`config.mk`:
```
export PLATFORM = asap7
export DESIGN_NAME = read_arbiter
export DESIGN_NICKNAME = d
export VERILOG_FILES = /design/src/rtl/read_pool_pkg.sv /design/src/rtl/rr_arbiter.sv /design/src/rtl/read_arbiter.sv
export SDC_FILE = /design/constraint.sdc
export NUM_CORES = 1
export LEC_CHECK = 0
export ABC_AREA = 1
export BUFFER_PORTS_ARGS = -buffer_cell BUFx2_ASAP7_75t_R
export CAP_MARGIN = 25
export CORE_AREA = 0.8 0.8 24.1 24.3
export CORNER = TC
export CTS_CLUSTER_SIZE = 30
export DETAILED_ROUTE_END_ITERATION = 10
export DIE_AREA = 0 0 24.9 25.1
export PLACE_DENSITY_LB_ADDON = 0.12
export SYNTH_ARGS = -nofsm -noshare
export SYNTH_HDL_FRONTEND = slang
export SYNTH_HIERARCHICAL = 1
export SYNTH_MINIMUM_KEEP_SIZE = 0
export SYNTH_SLANG_ARGS = --single-unit
```
`constraint.sdc`:
```
# times in ps, capacitances in fF
create_clock -name clk -period 1160 [get_ports clk]
set_input_delay 232 -clock clk [delete_from_list [all_inputs] [get_ports clk]]
set_output_delay 232 -clock clk [all_outputs]
set_load 0.5 [all_outputs]
```
`src/rtl/read_pool_pkg.sv`:
```
// rtl/read_pool_pkg.sv - shared defaults and types for the read pool arbiter
package read_pool_pkg;

  localparam int PORT_NUM    = 3;
  localparam int ROW_PARA    = 4;
  localparam int ADDR_WIDTH  = 48;
  localparam int DATA_WIDTH  = 256;
  localparam int MEM_LATENCY = 3;
  // Acceptance to return strobe: one cycle to issue, MEM_LATENCY in memory, one to register.
  localparam int READ_CYCLE  = MEM_LATENCY + 2;

  localparam int PORT_ID_W   = (PORT_NUM > 1) ? $clog2(PORT_NUM) : 1;
  typedef logic [PORT_ID_W-1:0] port_id_t;

endpackage

```
`src/rtl/rr_arbiter.sv`:
```
// rtl/rr_arbiter.sv - round-robin grant with registered pointer
module rr_arbiter
  import read_pool_pkg::*;
#(
  parameter int PORT_NUM = read_pool_pkg::PORT_NUM
) (
  input  logic                clk,
  input  logic                rst_n,
  input  logic [PORT_NUM-1:0] req,
  output logic [PORT_NUM-1:0] grant
);

  localparam int ID_W = (PORT_NUM > 1) ? $clog2(PORT_NUM) : 1;

  logic [ID_W-1:0] ptr_q;
  logic [ID_W-1:0] ptr_d;
  logic [ID_W-1:0] idx_v;
  logic            found;
  int              idx;

  // Scan from the pointer for the first requester; the pointer moves just past the winner.
  always_comb begin
    grant = '0;
    ptr_d = ptr_q;
    found = 1'b0;
    idx   = 0;
    idx_v = '0;
    for (int i = 0; i < PORT_NUM; i++) begin
      idx = int'(ptr_q) + i;
      if (idx >= PORT_NUM) begin
        idx = idx - PORT_NUM;
      end
      idx_v = ID_W'(idx);
      if (!found && req[idx_v]) begin
        found        = 1'b1;
        grant[idx_v] = 1'b1;
        if (idx == PORT_NUM - 1) begin
          ptr_d = '0;
        end else begin
          ptr_d = ID_W'(idx + 1);
        end
      end
    end
    // No grants may leak out combinationally while the block is held in reset.
    if (!rst_n) begin
      grant = '0;
    end
  end

  // Pointer register; holds when nothing is granted.
  always_ff @(posedge clk or negedge rst_n) begin
    if (!rst_n) begin
      ptr_q <= '0;
    end else begin
      ptr_q <= ptr_d;
    end
  end

endmodule

```
`src/rtl/read_arbiter.sv`:
```
// rtl/read_arbiter.sv - multi-port read arbiter with tagged in-order return (optional READ_ARBITER_PERF_CNT_EN counters)
module read_arbiter
  import read_pool_pkg::*;
#(
  parameter int PORT_NUM    = read_pool_pkg::PORT_NUM,
  parameter int ROW_PARA    = read_pool_pkg::ROW_PARA,
  parameter int ADDR_WIDTH  = read_pool_pkg::ADDR_WIDTH,
  parameter int DATA_WIDTH  = read_pool_pkg::DATA_WIDTH,
  parameter int MEM_LATENCY = read_pool_pkg::MEM_LATENCY
) (
  input  logic                           clk,
  input  logic                           rst_n,
  input  logic [PORT_NUM-1:0]            read_en_i,
  input  logic [PORT_NUM*ROW_PARA-1:0]   read_bank_en_i,
  input  logic [PORT_NUM*ADDR_WIDTH-1:0] read_addr_i,
  output logic [PORT_NUM-1:0]            read_addr_ready_o,
  input  logic [PORT_NUM-1:0]            read_nostall_i,
  output logic [PORT_NUM-1:0]            read_data_valid_o,
  output logic [DATA_WIDTH-1:0]          read_data_o,
  output logic                           mem_rd_en_o,
  output logic [ROW_PARA-1:0]            mem_bank_en_o,
  output logic [ADDR_WIDTH-1:0]          mem_addr_o,
  input  logic [DATA_WIDTH-1:0]          mem_rd_data_i
`ifdef READ_ARBITER_PERF_CNT_EN
  ,
  output logic [PORT_NUM*32-1:0]         grant_cnt_o,
  output logic [31:0]                    stall_cnt_o
`endif
);

  localparam int ID_W = (PORT_NUM > 1) ? $clog2(PORT_NUM) : 1;

  logic [PORT_NUM-1:0]   eligible;
  logic [PORT_NUM-1:0]   grant;
  logic [PORT_NUM-1:0]   accept;
  logic                  any_accept;
  logic [ID_W-1:0]       sel_id;
  logic [ROW_PARA-1:0]   sel_bank;
  logic [ADDR_WIDTH-1:0] sel_addr;

  logic [ID_W-1:0]        issue_id_q;
  logic [MEM_LATENCY-1:0] tag_v;
  logic [ID_W-1:0]        tag_id [MEM_LATENCY];

  // A port stalled downstream is not offered a grant, but its in-flight reads still return.
  assign eligible          = read_en_i & read_nostall_i;
  assign read_addr_ready_o = grant;
  assign accept            = read_en_i & grant;

  rr_arbiter #(
    .PORT_NUM (PORT_NUM)
  ) u_rr_arbiter (
    .clk   (clk),
    .rst_n (rst_n),
    .req   (eligible),
    .grant (grant)
  );

  // Mux the accepted port's request fields; grant is one-hot so at most one port matches.
  always_comb begin
    any_accept = 1'b0;
    sel_id     = '0;
    sel_bank   = '0;
    sel_addr   = '0;
    for (int k = 0; k < PORT_NUM; k++) begin
      if (accept[k]) begin
        any_accept = 1'b1;
        sel_id     = ID_W'(k);
        sel_bank   = read_bank_en_i[k*ROW_PARA +: ROW_PARA];
        sel_addr   = read_addr_i[k*ADDR_WIDTH +: ADDR_WIDTH];
      end
    end
  end

  // Issue stage: register the accepted request onto the memory port (zero bank enable still issues).
  always_ff @(posedge clk or negedge rst_n) begin
    if (!rst_n) begin
      mem_rd_en_o   <= 1'b0;
      mem_bank_en_o <= '0;
      mem_addr_o    <= '0;
      issue_id_q    <= '0;
    end else begin
      mem_rd_en_o <= any_accept;
      if (any_accept) begin
        mem_bank_en_o <= sel_bank;
        mem_addr_o    <= sel_addr;
        issue_id_q    <= sel_id;
      end
    end
  end

  // Tag pipeline mirrors the memory latency so the last stage lines up with valid read data.
  always_ff @(posedge clk or negedge rst_n) begin
    if (!rst_n) begin
      tag_v <= '0;
      for (int i = 0; i < MEM_LATENCY; i++) begin
        tag_id[i] <= '0;
      end
    end else begin
      tag_v[0]  <= mem_rd_en_o;
      tag_id[0] <= issue_id_q;
      for (int i = 1; i < MEM_LATENCY; i++) begin
        tag_v[i]  <= tag_v[i-1];
        tag_id[i] <= tag_id[i-1];
      end
    end
  end

  // Return stage: one-hot strobe to the owning port; data holds its last value between returns.
  always_ff @(posedge clk or negedge rst_n) begin
    if (!rst_n) begin
      read_data_valid_o <= '0;
      read_data_o       <= '0;
    end else begin
      if (tag_v[MEM_LATENCY-1]) begin
        read_data_valid_o <= PORT_NUM'(1) << tag_id[MEM_LATENCY-1];
        read_data_o       <= mem_rd_data_i;
      end else begin
        read_data_valid_o <= '0;
      end
    end
  end

`ifdef READ_ARBITER_PERF_CNT_EN
  // Saturating per-port grant counts and a count of cycles where someone asked but nobody was accepted.
  always_ff @(posedge clk or negedge rst_n) begin
    if (!rst_n) begin
      grant_cnt_o <= '0;
      stall_cnt_o <= '0;
    end else begin
      for (int k = 0; k < PORT_NUM; k++) begin
        if (accept[k] && (grant_cnt_o[k*32 +: 32] != 32'hFFFF_FFFF)) begin
          grant_cnt_o[k*32 +: 32] <= grant_cnt_o[k*32 +: 32] + 32'd1;
        end
      end
      if ((|read_en_i) && !any_accept && (stall_cnt_o != 32'hFFFF_FFFF)) begin
        stall_cnt_o <= stall_cnt_o + 32'd1;
      end
    end
  end
`else
  // Counters are not built in this configuration.
`endif

endmodule

```
* Word level (Yosys, flattened, before mapping)
Cells that the tools add are included.
Storage, ports and cells: RAM bits 0, output and inout port bits 315, register bits after elaboration 325, bits in latches 0, memories 0, ROM bits 0
Operators by class: divide/modulo/power cells 0, reductions and logical operators 8, add/subtract/negate cells 8, $mul 0, shift operators 1, bitwise logic cells 4, multiplexer cells 39, $lt $le $gt $ge 9, equal/unequal tests 3
Operator list (count):
- 48-bit 2-to-1 mux | 3
- 32-bit by 3-bit equality test with 1-bit output (second input constant) | 3
- 32-bit 2-to-1 mux | 3
- 32-bit by 3-bit greater-or-equal comparator with 1-bit output (second input constant) | 2
- 32-bit by 3-bit subtractor with 32-bit output (second input constant) | 2
- 3-bit 2-to-1 mux | 5
- 2-bit 2-to-1 mux | 7
- 1-bit 2-to-1 mux | 12
- 4-bit 2-to-1 mux | 3
- 2-bit by 3-bit less-than comparator with 1-bit output (second input constant) | 3
- 2-bit adder (second input constant) | 3
- 3-bit AND | 2
- 1-bit binary-select mux with 2-bit select | 3
- 1-bit demux with 2-bit select | 3
- 2-bit by 1-bit greater-or-equal comparator with 1-bit output (second input constant) | 3
- 3-bit bitwise OR | 2
- 1-bit logical AND | 5
- 2-bit by 1-bit adder with 3-bit output (second input constant) | 1
- 2-bit by 2-bit adder with 3-bit output (second input constant) | 1
- 3-bit nonzero test | 1
- 1-bit by 2-bit left shift with 3-bit output (first input constant) | 1
- 2-bit by 2-bit subtractor with 3-bit output (second input constant) | 1
- 2-bit greater-or-equal comparator (second input constant) | 1
- 1-bit zero test | 2

* Logic depth before layout (Yosys ltp)
Gate-level depths: netlist (run 1).
word-level depth 16, depth in mapped cells 17, mapped depth without buffers 13

* By module
Netlist (run 1), hierarchy kept.
By module, submodules not included:
- read_arbiter | seq. area each 122.443 µm², cells each 1532, instances 1, area an instance 222.258 µm²
- rr_arbiter | seq. area each 0.758 µm², cells each 46, instances 1, area an instance 5.511 µm²

* Least setup slack after synthesis (run 1)
Ideal clock, no wire load.
path type in2out, start in read_en_i[2], end out read_addr_ready_o[1], arrival 431.1 ps, cell stages on the path 10, path buffers 2, path slack 496.9 ps, path through BUFx3 BUFx2 AND2x2 INVx1 NOR3x1 NOR2x1 NAND2x1 NOR2x2 NAND2x2 AOI21x1
On the way: cells in the longest elaborated chain, start to end 11, elaborated cells between the ends (all ways) 19, those cells by class 12 x mux; 3 x bitwise; 4 x reduce/logical
RTL lines:
- start, declared | RTL line read_arbiter.sv:13 | input logic [PORT_NUM-1:0] read_en_i,
- 3-bit AND (*) | RTL line read_arbiter.sv:46 | assign eligible = read_en_i & read_nostall_i;
- named net eligible[2] | RTL line read_arbiter.sv:33 | logic [PORT_NUM-1:0] eligible;
- 1-bit binary-select mux with 2-bit select | RTL line rr_arbiter.sv:34 | if (!found && req[idx_v]) begin
- 1-bit 2-to-1 mux (not written as such) | RTL line rr_arbiter.sv:34
- 1-bit 2-to-1 mux | RTL line rr_arbiter.sv:34
- 1-bit zero test | RTL line rr_arbiter.sv:34
- 1-bit logical AND | RTL line rr_arbiter.sv:34
- 1-bit 2-to-1 mux | RTL line rr_arbiter.sv:34
- 1-bit zero test | RTL line rr_arbiter.sv:34
- 1-bit logical AND | RTL line rr_arbiter.sv:34
- 3-bit 2-to-1 mux (*) | RTL line rr_arbiter.sv:34
- 3-bit 2-to-1 mux (*) | RTL line rr_arbiter.sv:45 | if (!rst_n) begin
- end, declared | RTL line read_arbiter.sv:16 | output logic [PORT_NUM-1:0] read_addr_ready_o,
The timed path passes the listed nets; every way through them passes the cells marked *. The select of a mux whose other input is x is not followed.

* Final worst setup path (run 1)
start in read_en_i[2], end out read_addr_ready_o[2]
The elaborated chain is that of the path after synthesis.

==> results of run 1 <==
-- registers in the layout (all words and copies together) (netlist names) --
name	cells
issue_id_q	2
mem_addr_o	48
mem_bank_en_o	4
mem_rd_en_o	1
read_data_o	256
read_data_valid_o	3
tag_id	6
tag_v	3
u_rr_arbiter/ptr_q	2
-- worst min-delay path by stage --
stage	startpoint	endpoint	slack [ps]
after global routing	tag_id[5]	tag_id[3]	44
after global placement	tag_v[1]	tag_v[2]	47
final	tag_id[5]	tag_id[3]	43
after detailed placement	tag_id[2]	tag_id[0]	47
after CTS	tag_v[0]	tag_v[1]	45
after floorplan	tag_id[2]	tag_id[0]	47
-- kinds of logic (layout without fill, tap and decap cells) --
logic type | count (synthesis) | count (layout)
and+or+nand+nor | 399 | 399
buffers and inverters | 432 | 1112
AOI/OAI and AO/OA | 420 | 420
other | 2 | 325
DFF | 325 | 325
-- through the flow --
| step | util, % | instances | hold slack [ps] |
|---|---|---|---|
| global route | 55.1 | 2755 | 43.7 |
| CTS | 55.0 | 2754 | 44.8 |
| floorplan | - | 1901 | 46.6 |
| finish | 55.1 | 2755 | 43.3 |
| global placement | 53.6 | 2722 | 46.8 |
| detailed placement | 53.6 | 2722 | 47.3 |
-- power breakdown --
group / switching [mW] / total [mW] / internal [mW]
clock: 0.115 / 0.241 / 0.126
combinational: 0.341 / 0.702 / 0.361
sequential: 0.101 / 0.643 / 0.543
total: 0.557 / 1.59 / 1.03
-- routing by layer --
metal  up-vias  track usage, %  part of all wire (%)
M2        9315            25.4                    33
M5           2            5.42                   7.9
M4         445            7.94                    17
M1        6513               -                     -
M7           -               0                     0
M3        1397            21.4                    42
M6           0               0                     0
-- cell usage in the layout, fill, tap and decap left out, types with 4 or more instances in the layout --
| master | n |
|---|---|
| INVx1 | 329 |
| BUFx3 | 6 |
| NAND3x1 | 4 |
| NAND2x1 | 9 |
| BUFx2 | 736 |
| AND2x2 | 6 |
| BUFx8 | 8 |
| AND3x1 | 56 |
| BUFx10 | 4 |
| TIEHIx1 | 325 |
| OAI21x1 | 52 |
| NOR3x1 | 53 |
| NOR2x1 | 260 |
| DFFASRHQNx1 | 325 |
| BUFx16f | 16 |
| AOI21x1 | 108 |
| AO21x1 | 259 |
| INVx3 | 4 |
-- layout make-up --
cell class | count | area, sq um
Fill cell | 2984 | 246
Sequential cell | 325 | 123
Multi-Input combinational cell | 819 | 80.9
Timing Repair Buffer | 746 | 55.4
Inverter | 334 | 14.9
Tie cell | 325 | 14.2
Clock buffer | 28 | 6.98
Tap cell | 174 | 5.07
Clock inverter | 4 | 0.321
==> flow_metrics.env, run 1 <==
export IMPL_status="finished, final reports clean"
export IMPL_via_per_inst=6.41
export IMPL_grt_max_degree=160
export IMPL_synth_area_leaders="DFFASRHQNx1 (54%), NOR2x1 (10%), AO21x1 (9.9%)"
export IMPL_max_vdd_ir_drop_mv=1.43
export IMPL_grt_pass1_vias=16600
export IMPL_regToRegStartpoint="u_rr_arbiter/ptr_q[0]"
export IMPL_via_count=17700
export IMPL_gp_congestion=0.594
export IMPL_drv_cap=0
export IMPL_floorplan_initialDensity_pct=41.7
export IMPL_crit_chain="BUFx2 -> AND2x2 -> INVx1 -> NOR3x1 -> NOR2x1 -> NAND2x1 -> NOR2x2 -> AOI21x1 -> AOI21x1 -> BUFx3 -> BUFx2"
export IMPL_hold_viol=0
export IMPL_finalCritPeriodShare_pct=72.8
export IMPL_wl_m2_mm=2.11
export IMPL_die_area_sq_um=625
export IMPL_clk_path_buf_depth=3
export IMPL_fin_setup_tns_ps=0
export IMPL_ys_top_cells_by_count="INVx1 (331), DFFASRHQNx1 (325), NOR2x1 (260), AO21x1 (259), AOI21x1 (108)"
export IMPL_cts_tree="built"
export IMPL_grt_ovfl_total=0
export IMPL_clkLatencyLatePin_ps=88
export IMPL_synth_top_area_cell="DFFASRHQNx1"
export IMPL_ys_types=26
export IMPL_cts_sinks=325
export IMPL_worstMarginPinSlew_ps=296
export IMPL_ys_ff_latch=325
export IMPL_io_buffers=734
export IMPL_synthXorXnorAreaFrac_pct=0
export IMPL_wl_m4_mm=1.10
export IMPL_max_stage_delay_ps=77
export IMPL_first_pass_iters=4
export IMPL_power_density_mw_per_mm2=5270
export IMPL_drv_slew=0
export IMPL_crit_start="read_en_i[2]"
export IMPL_synth_seq_area_share_pct=54.1
export IMPL_cts_buffers=19
export IMPL_p_leak_nw=195
export IMPL_hold_class="reg -> reg"
export IMPL_die_x_microns=24.9
export IMPL_num_rows=87
export IMPL_drt_iter0_markers=507
export IMPL_cts_hold_fix_buffers=0
export IMPL_r2r_end="mem_addr_o[19]"
export IMPL_yosys_area_top_type_share_pct=54.1
export IMPL_setup_reg_to_reg_worst_slack_ps=524
export IMPL_grtUsageTotal_pct=12.0
export IMPL_worst_path_stages=11
export IMPL_routed_wl_m3_mm=2.72
export IMPL_min_delay_path_depth=1
export IMPL_routed_wl_mm=6.43
export IMPL_setup_worst_path_start_class="input pin"
export IMPL_place_area_sq_um=293
export IMPL_synth_comb_area_leader="compound AO/OA/AOI/OAI gates"
export IMPL_cts_repair_resized=0
export IMPL_endpoint="read_addr_ready_o[2]"
export IMPL_area_growth_pct=32.2
export IMPL_yosysMostFrequentCell="INVx1"
export IMPL_ant_nets=0
export IMPL_setup_viol=0
export IMPL_min_period_ps=844
export IMPL_slowest_stage="BUFx2"
export IMPL_syn_area_sq_um=228
export IMPL_yosys_area_share_simple_pct=17.3
export IMPL_clkTransAtPathRegs_ps=17
export IMPL_clk_root_buffer_cell="BUFx8"
export IMPL_slew_headroom_pct=7.62
export IMPL_post_dp_hpwl_mm=5.00
export IMPL_design_area_sq_um=301
export IMPL_cp_top_family="buffers and inverters"
export IMPL_p_total_mw=1.59
export IMPL_synth_flop_cell="DFFASRHQNx1"
export IMPL_fin_ws_ps=316
export IMPL_grt_pass1_wl_mm=9.52
export IMPL_fp_dieH_microns=25.1
export IMPL_worst_path_buf_inv=4
export IMPL_synth_async_reset_ratio_pct=100
export IMPL_synthAdderAreaFrac_pct=0
export IMPL_synth_compound_area_share_pct=18.2
export IMPL_n_antenna_cell=0
export IMPL_drcViolationCount=0
export IMPL_yosysWarnings=33
export IMPL_final_layout_size_suffix_gt1_share_pct=30.8
export IMPL_avgSynthCellArea_sq_um=0.144
export IMPL_fin_skew_ps=8.73
export IMPL_cp_required_ps=928
export IMPL_rsz0062_at_grt="false"
export IMPL_crit_arrival_ps=612
export IMPL_htreeDepth=1
export IMPL_crit_path_max_fanout=55
export IMPL_wire_per_inst_microns=2.34
export IMPL_rr_worst_depth=14
export IMPL_io_pins=735
export IMPL_postCtsSetupBuffers=0
export IMPL_path_class="in -> out"
export IMPL_syn_instance_count=1578
export IMPL_dp_slack_ps=264
export IMPL_max_freq_mhz=1180
export IMPL_critPathCaptureType="output pin"
export IMPL_core_sq_um=547
export IMPL_nNetsFinal=2990
Note: power is estimated with default switching activity, not from simulation.
==> inputs of run 2 (changes only) <==
ABC_AREA = 0   (was 1)
CORE_AREA = 0.8 0.8 24.6 24.8   (was 0.8 0.8 24.1 24.3)
DIE_AREA = 0 0 25.4 25.6   (was 0 0 24.9 25.1)
clock period = 810 ps   (was 1160 ps; I/O delays follow)
==> run 2 against run 1 <==
Final area decreased by 1.7%. Flip-flop and latch count unchanged. Core utilization decreased by 2.6 points. Non-clock buffer count increased by 5. Global-route usage decreased by 0.15 points. Power increased by 0.18%. Combinational power decreased by 13%. Register-to-register slack got worse by 230 ps. Via count increased by 0.94%. Wire length increased by 3.9%. Clock-buffer cell count unchanged. First-iteration DRC count increased by 2.8%. Critical endpoint unchanged. Largest power group is now registers.
==> flow_metrics.env, run 2 <==
export IMPL_via_count=17800
export IMPL_yosysWarnings=33
export IMPL_floorplan_initialDensity_pct=39.0
export IMPL_synth_flop_cell="DFFASRHQNx1"
export IMPL_wire_per_inst_microns=2.44
export IMPL_p_total_mw=1.59
export IMPL_fin_cells=2737
export IMPL_clkLatencyLatePin_ps=87
export IMPL_cp_required_ps=648
export IMPL_synth_seq_area_share_pct=56.0
export IMPL_largest_reg_flops=256
export IMPL_grt_max_degree=258
export IMPL_clk_path_buf_depth=3
export IMPL_die_x_microns=25.4
export IMPL_ys_types=26
export IMPL_io_pins=735
export IMPL_final_util_pct=52.4
export IMPL_switching_share_pct=28.9
export IMPL_n_antenna_cell=0
export IMPL_cts_repair_resized=0
export IMPL_via_per_inst=6.52
export IMPL_cts_hold_fix_buffers=0
export IMPL_slew_headroom_pct=33.2
export IMPL_slowest_stage="OA211x2"
export IMPL_power_density_mw_per_mm2=5370
export IMPL_clk_root_buffer_cell="BUFx8"
export IMPL_post_dp_hpwl_mm=5.00
export IMPL_syn_area_sq_um=220
export IMPL_grt_ovfl_total=0
export IMPL_area_growth_pct=34.5
export IMPL_p_sw_mw=0.459
export IMPL_min_period_ps=581
export IMPL_grt_pass1_vias=16600
export IMPL_yosysMostFrequentCell="INVx1"
export IMPL_cts_sinks=325
export IMPL_max_vdd_ir_drop_mv=1.79
export IMPL_placed_cells=2698
export IMPL_htreeDepth=1
export IMPL_syn_instance_count=1555
export IMPL_finalCritPeriodShare_pct=71.7
export IMPL_core_sq_um=565
export IMPL_fin_skew_ps=7.24
export IMPL_rsz0062_at_grt="false"
export IMPL_dp_slack_ps=189
export IMPL_grt_pass1_wl_mm=9.67
export IMPL_internal_power_mw=1.13
export IMPL_die_area_sq_um=650
export IMPL_synth_top_area_cell="DFFASRHQNx1"
export IMPL_fin_setup_tns_ps=0
export IMPL_ys_top_cells_by_count="INVx1 (326), DFFASRHQNx1 (325), AND2x2 (259), AO21x1 (256), AND3x1 (108)"
export IMPL_fin_ws_ps=229
export IMPL_worstMarginPinSlew_ps=214
export IMPL_setup_worst_path_start_class="input pin"
export IMPL_postCtsSetupBuffers=0
export IMPL_cts_buffers=19
export IMPL_reg_top3="read_data_o (256), mem_addr_o (48), tag_id (6)"
export IMPL_clkTransAtPathRegs_ps=16
export IMPL_io_buffers=734
export IMPL_hold_class="reg -> reg"
export IMPL_avgSynthCellArea_sq_um=0.141
export IMPL_cts_tree="built"
export IMPL_grtUsageTotal_pct=11.9
export IMPL_routed_wl_mm=6.68
export IMPL_hold_viol=0
export IMPL_layout_commonest_cell="BUFx2"
export IMPL_pwr_share_comb_pct=38.4
export IMPL_nNetsFinal=2969
export IMPL_mostFrequentLayoutCells="BUFx2 (736), INVx1 (325), DFFASRHQNx1 (325), TIEHIx1 (325), AND2x2 (259)"
export IMPL_power_frac_clock_pct=22.0
export IMPL_crit_chain="BUFx2 -> AND2x2 -> INVx1 -> AO22x1 -> OA211x2 -> BUFx3 -> BUFx2"
export IMPL_cp_top_family="buffers and inverters"
export IMPL_drt_iter0_markers=521
export IMPL_pwr_share_seq_pct=39.6
export IMPL_drcViolationCount=0
export IMPL_ys_ff_latch=325
export IMPL_max_freq_mhz=1720
export IMPL_yosys_area_top_type_share_pct=56.0
export IMPL_gp_congestion=0.599
export IMPL_synth_async_reset_ratio_pct=100
export IMPL_top_register="read_data_o"
export IMPL_final_layout_size_suffix_gt1_share_pct=45.2
export IMPL_setup_viol=0
export IMPL_status="finished, final reports clean"
export IMPL_ant_nets=0
export IMPL_path_class="in -> out"
export IMPL_p_leak_nw=202
export IMPL_first_pass_iters=4
export IMPL_path_common_cell="BUFx2"
export IMPL_max_stage_delay_ps=62
export IMPL_crit_path_max_fanout=32
export IMPL_worst_path_buf_inv=4
export IMPL_drv_slew=0
export IMPL_synth_area_leaders="DFFASRHQNx1 (56%), AND2x2 (10%), AO21x1 (10%)"
export IMPL_drv_cap=0
export IMPL_critPathCaptureType="output pin"
export IMPL_fp_dieH_microns=25.6
export IMPL_num_rows=88
export IMPL_crit_arrival_ps=419
## run 2: cell count changes in the layout (fill, tap and decap cells not counted), moves of 6 or more
cell     previous run  this run
NOR2x1            260         1
AND2x2              6       259
AOI21x1           108         0
NOR3x1             53         0
OA21x2              1        54
AND3x1             56       108
AO221x1             0        52
OR2x2               0        52
OAI21x1            52         1
NAND2x1             9         3
## run 2: routing by layer
metal / GRT usage [%] / vias up / routed length [microns]
M7: 0 / - / 0
M3: 20.7 / 1565 / 2700
M2: 24.5 / 9286 / 2170
M6: 0 / 0 / 0
M1: - / 6503 / -
M4: 8.35 / 477 / 1200
M5: 5.90 / 8 / 610
## run 2: power by group through the flow
stage	combinational (mW)	sequential (mW)	clock [mW]
CTS	0.610	0.631	0.355
detailed placement	0.607	0.640	0
global placement	0.603	0.639	0
global route	0.644	0.636	0.368
finish	0.610	0.630	0.350
floorplan	0.376	0.635	0
## run 2: cell families (layout without fill, tap and decap cells)
family          Yosys count  in the layout  synth area share [%]
compound gates          370            370                  16.6
flops                   325            325                  56.0
other cells               2            325                0.0398
fa+ha+maj                 1              1                0.0597
buf+inv                 430           1113                  10.3
simple gates            427            427                  17.0
## run 2: worst register-to-register path: cells and delay by family, from the launching register on
kind	cells	stage delay, ps
buffers and inverters	3	156
AOI/OAI and AO/OA	4	143
and+or+nand+nor	2	113
DFF	1	87
## run 2: through the flow
| stage | area, sq um | hold WS (ps) |
|---|---|---|
| final | 296 | 45.7 |
| after global routing | 296 | 46.8 |
| after CTS | 293 | 46.3 |
| after detailed placement | 286 | 46.9 |
| after global placement | 286 | 46.8 |
| after floorplan | 234 | 46.6 |
## run 2: cell type report
cell class,count,area [sq um]
tie cells,325,14.2
inverters,329,14.5
fillers,3054,269
flip-flops and latches,325,123
repair buffers,751,57.4
clock buffers,28,7.01
well taps,176,5.13
multi-input cells,798,74.0
clock inverters,5,0.437
## run 2: final timing paths
kind / from / to / slack, ps / cells past startpoint
max: read_en_i[0] / read_addr_ready_o[2] / 229 / 7
min reg2reg: tag_id[2] / tag_id[0] / 46 / 1
max in group asynchronous: rst_n / read_data_o[193] / 444 / 3
min: tag_id[2] / tag_id[0] / 46 / 1
max reg2reg: u_rr_arbiter/ptr_q[1] / mem_addr_o[39] / 292 / 9
min in group asynchronous: rst_n / read_data_o[96] / 72 / 1
==> inputs of run 3 (changes only) <==
CORE_AREA = unset   (was 0.8 0.8 24.6 24.8)
CORE_ASPECT_RATIO = 0.5   (was unset)
CORE_MARGIN = 0.75   (was unset)
CORE_UTILIZATION = 45   (was unset)
DIE_AREA = unset   (was 0 0 25.4 25.6)
clock period = 520 ps   (was 810 ps; I/O delays follow)
==> run 3 against run 2 <==
Core utilization rose by 8.5 points. Via count fell by 1.4%. Final cell count fell by 1.4%. Sequential power rose by 56%. Clock skew fell by 0.83 ps. Sequential share of layout area rose by 0.48 points. Die area fell by 14%. Global-route usage rose by 1.1 points. Critical path depth fell by 2. Non-clock buffer count fell by 1. Flip-flop and latch count did not move. Wire length fell by 7.2%. Largest power group unchanged.
==> flow_metrics.env, run 3 (synthesized netlist as in run 2, its figures left out) <==
export IMPL_post_dp_hpwl_mm=4.61
export IMPL_drt_iter0_markers=500
export IMPL_largest_reg_flops=256
export IMPL_multi_input_area_sq_um=74.0
export IMPL_clk_root_buffer_cell="BUFx8"
export IMPL_crit_chain="INVx2 -> AO22x1 -> OA211x2 -> BUFx3 -> BUFx2"
export IMPL_design_area_sq_um=293
export IMPL_mostFrequentLayoutCells="BUFx2 (734), INVx1 (325), DFFASRHQNx1 (325), TIEHIx1 (325), AND2x2 (259)"
export IMPL_via_per_inst=6.52
export IMPL_drv_slew=0
export IMPL_postCtsSetupBuffers=0
export IMPL_p_sw_mw=0.696
export IMPL_gp_congestion=0.600
export IMPL_pwr_share_seq_pct=40.3
export IMPL_dp_slack_ps=69.4
export IMPL_clk_path_buf_depth=3
export IMPL_fill_cells=2821
export IMPL_drcViolationCount=0
export IMPL_max_freq_mhz=2330
export IMPL_clkLatencyLatePin_ps=84
export IMPL_min_period_ps=429
export IMPL_die_x_microns=32.8
export IMPL_wl_m4_microns=688
export IMPL_fin_skew_ps=6.40
export IMPL_setup_worst_path_start_class="register"
export IMPL_power_density_mw_per_mm2=8300
export IMPL_num_rows=57
export IMPL_clkTransAtPathRegs_ps=17
export IMPL_power_frac_clock_pct=21.3
export IMPL_worst_path_buf_inv=3
export IMPL_top_register="read_data_o"
export IMPL_via_count=17600
export IMPL_switching_share_pct=28.6
export IMPL_crit_arrival_ps=325
export IMPL_path_class="reg -> out"
export IMPL_final_layout_size_suffix_gt1_share_pct=45.1
export IMPL_grt_pass1_wl_mm=9.25
export IMPL_regToRegStartpoint="u_rr_arbiter/ptr_q[1]"
export IMPL_max_stage_delay_ps=85
export IMPL_wl_m2_mm=1.87
export IMPL_critPathCaptureType="output pin"
export IMPL_place_area_sq_um=286
export IMPL_p_total_mw=2.43
export IMPL_cts_sinks=325
export IMPL_nNetsFinal=2966
export IMPL_routed_wl_m3_mm=2.73
export IMPL_n_antenna_cell=0
export IMPL_cts_hold_fix_buffers=0
export IMPL_cts_repair_resized=0
export IMPL_grt_pass1_vias=17000
export IMPL_reg_top3="read_data_o (256), mem_addr_o (48), tag_id (6)"
export IMPL_layout_commonest_cell="BUFx2"
export IMPL_crit_start="u_rr_arbiter/ptr_q[1]"
export IMPL_worstMarginPinSlew_ps=280
export IMPL_htreeDepth=1
export IMPL_slowest_stage="DFFASRHQNx1"
export IMPL_slew_headroom_pct=12.6
export IMPL_wire_per_inst_microns=2.30
export IMPL_grt_ovfl_total=0
export IMPL_io_buffers=734
export IMPL_ant_nets=0
export IMPL_cts_tree="built"
export IMPL_fp_dieH_microns=17.1
export IMPL_cp_top_family="flip-flops"
export IMPL_p_leak_nw=197
export IMPL_internal_power_mw=1.73
export IMPL_status="finished, final reports clean"
export IMPL_io_pins=735
export IMPL_fin_setup_tns_ps=0
export IMPL_seq_area_sq_um=123
export IMPL_routed_wl_mm=6.20
export IMPL_fin_ws_ps=91.0
export IMPL_area_growth_pct=33.0
export IMPL_core_sq_um=480
export IMPL_hold_class="in -> async"
export IMPL_grt_max_degree=257
export IMPL_crit_path_max_fanout=17
export IMPL_drv_cap=0
export IMPL_hold_ws_ps=15.7
export IMPL_cp_required_ps=416
export IMPL_die_area_sq_um=561
export IMPL_hold_viol=0
export IMPL_floorplan_initialDensity_pct=45.8
export IMPL_cts_buffers=17
export IMPL_first_pass_iters=4
export IMPL_finalCritPeriodShare_pct=82.5
export IMPL_pwr_share_comb_pct=38.3
export IMPL_rsz0062_at_grt="false"
export IMPL_grtUsageTotal_pct=12.9
export IMPL_setup_viol=0
export IMPL_max_vdd_ir_drop_mv=3.49
-- run 3: cell types whose count changed in the layout (fill, tap and decap cells not counted), sizes merged --
| cell | before | now |
|---|---|---|
| BUF | 779 | 775 |
| INV | 334 | 333 |
-- run 3: through the flow --
step                util, %  instances
floorplan                 -       1878
global placement       59.5       2670
detailed placement     59.5       2670
CTS                    60.9       2699
global route           60.9       2699
finish                 60.9       2699
-- run 3: final timing paths --
check | end | cells after the start | slack, ps
setup / recovery | read_addr_ready_o[2] | 5 | 91
min in group clk | read_data_o[46] | 2 | 31
setup reg to reg | mem_addr_o[43] | 7 | 134
hold reg to reg | tag_id[0] | 1 | 41
max in group asynchronous | read_data_o[25] | 3 | 249
hold / removal | read_data_o[99] | 1 | 16
-- run 3: routing by layer --
metal | up-vias | GRT usage, % | share of wire [%]
M5 | 22 | 10.4 | 15
M6 | 18 | 0 | 0
M2 | 9081 | 25.0 | 30
M7 | - | 0 | 0.016
M3 | 1317 | 24.4 | 44
M1 | 6495 | - | -
M4 | 665 | 4.85 | 11
-- run 3: layout make-up --
class / instances / area share (%)
Sequential cell: 325 / 42.1
Inverter: 329 / 4.96
Tie cell: 325 / 4.86
Multi-Input combinational cell: 798 / 25.3
Tap cell: 143 / 1.43
Clock inverter: 4 / 0.115
Clock buffer: 25 / 2.21
Timing Repair Buffer: 750 / 19.0
-- run 3: power by group through the flow --
| stage | logic (mW) | registers [mW] | clock network (mW) |
|---|---|---|---|
| 5_1_grt | 0.985 | 0.989 | 0.543 |
| 3_5_place_dp | 0.933 | 0.998 | 0 |
| 2_1_floorplan | 0.585 | 0.990 | 0 |
| 6_report | 0.931 | 0.980 | 0.518 |
| 3_3_place_gp | 0.928 | 0.995 | 0 |
| 4_1_cts | 0.938 | 0.982 | 0.523 |
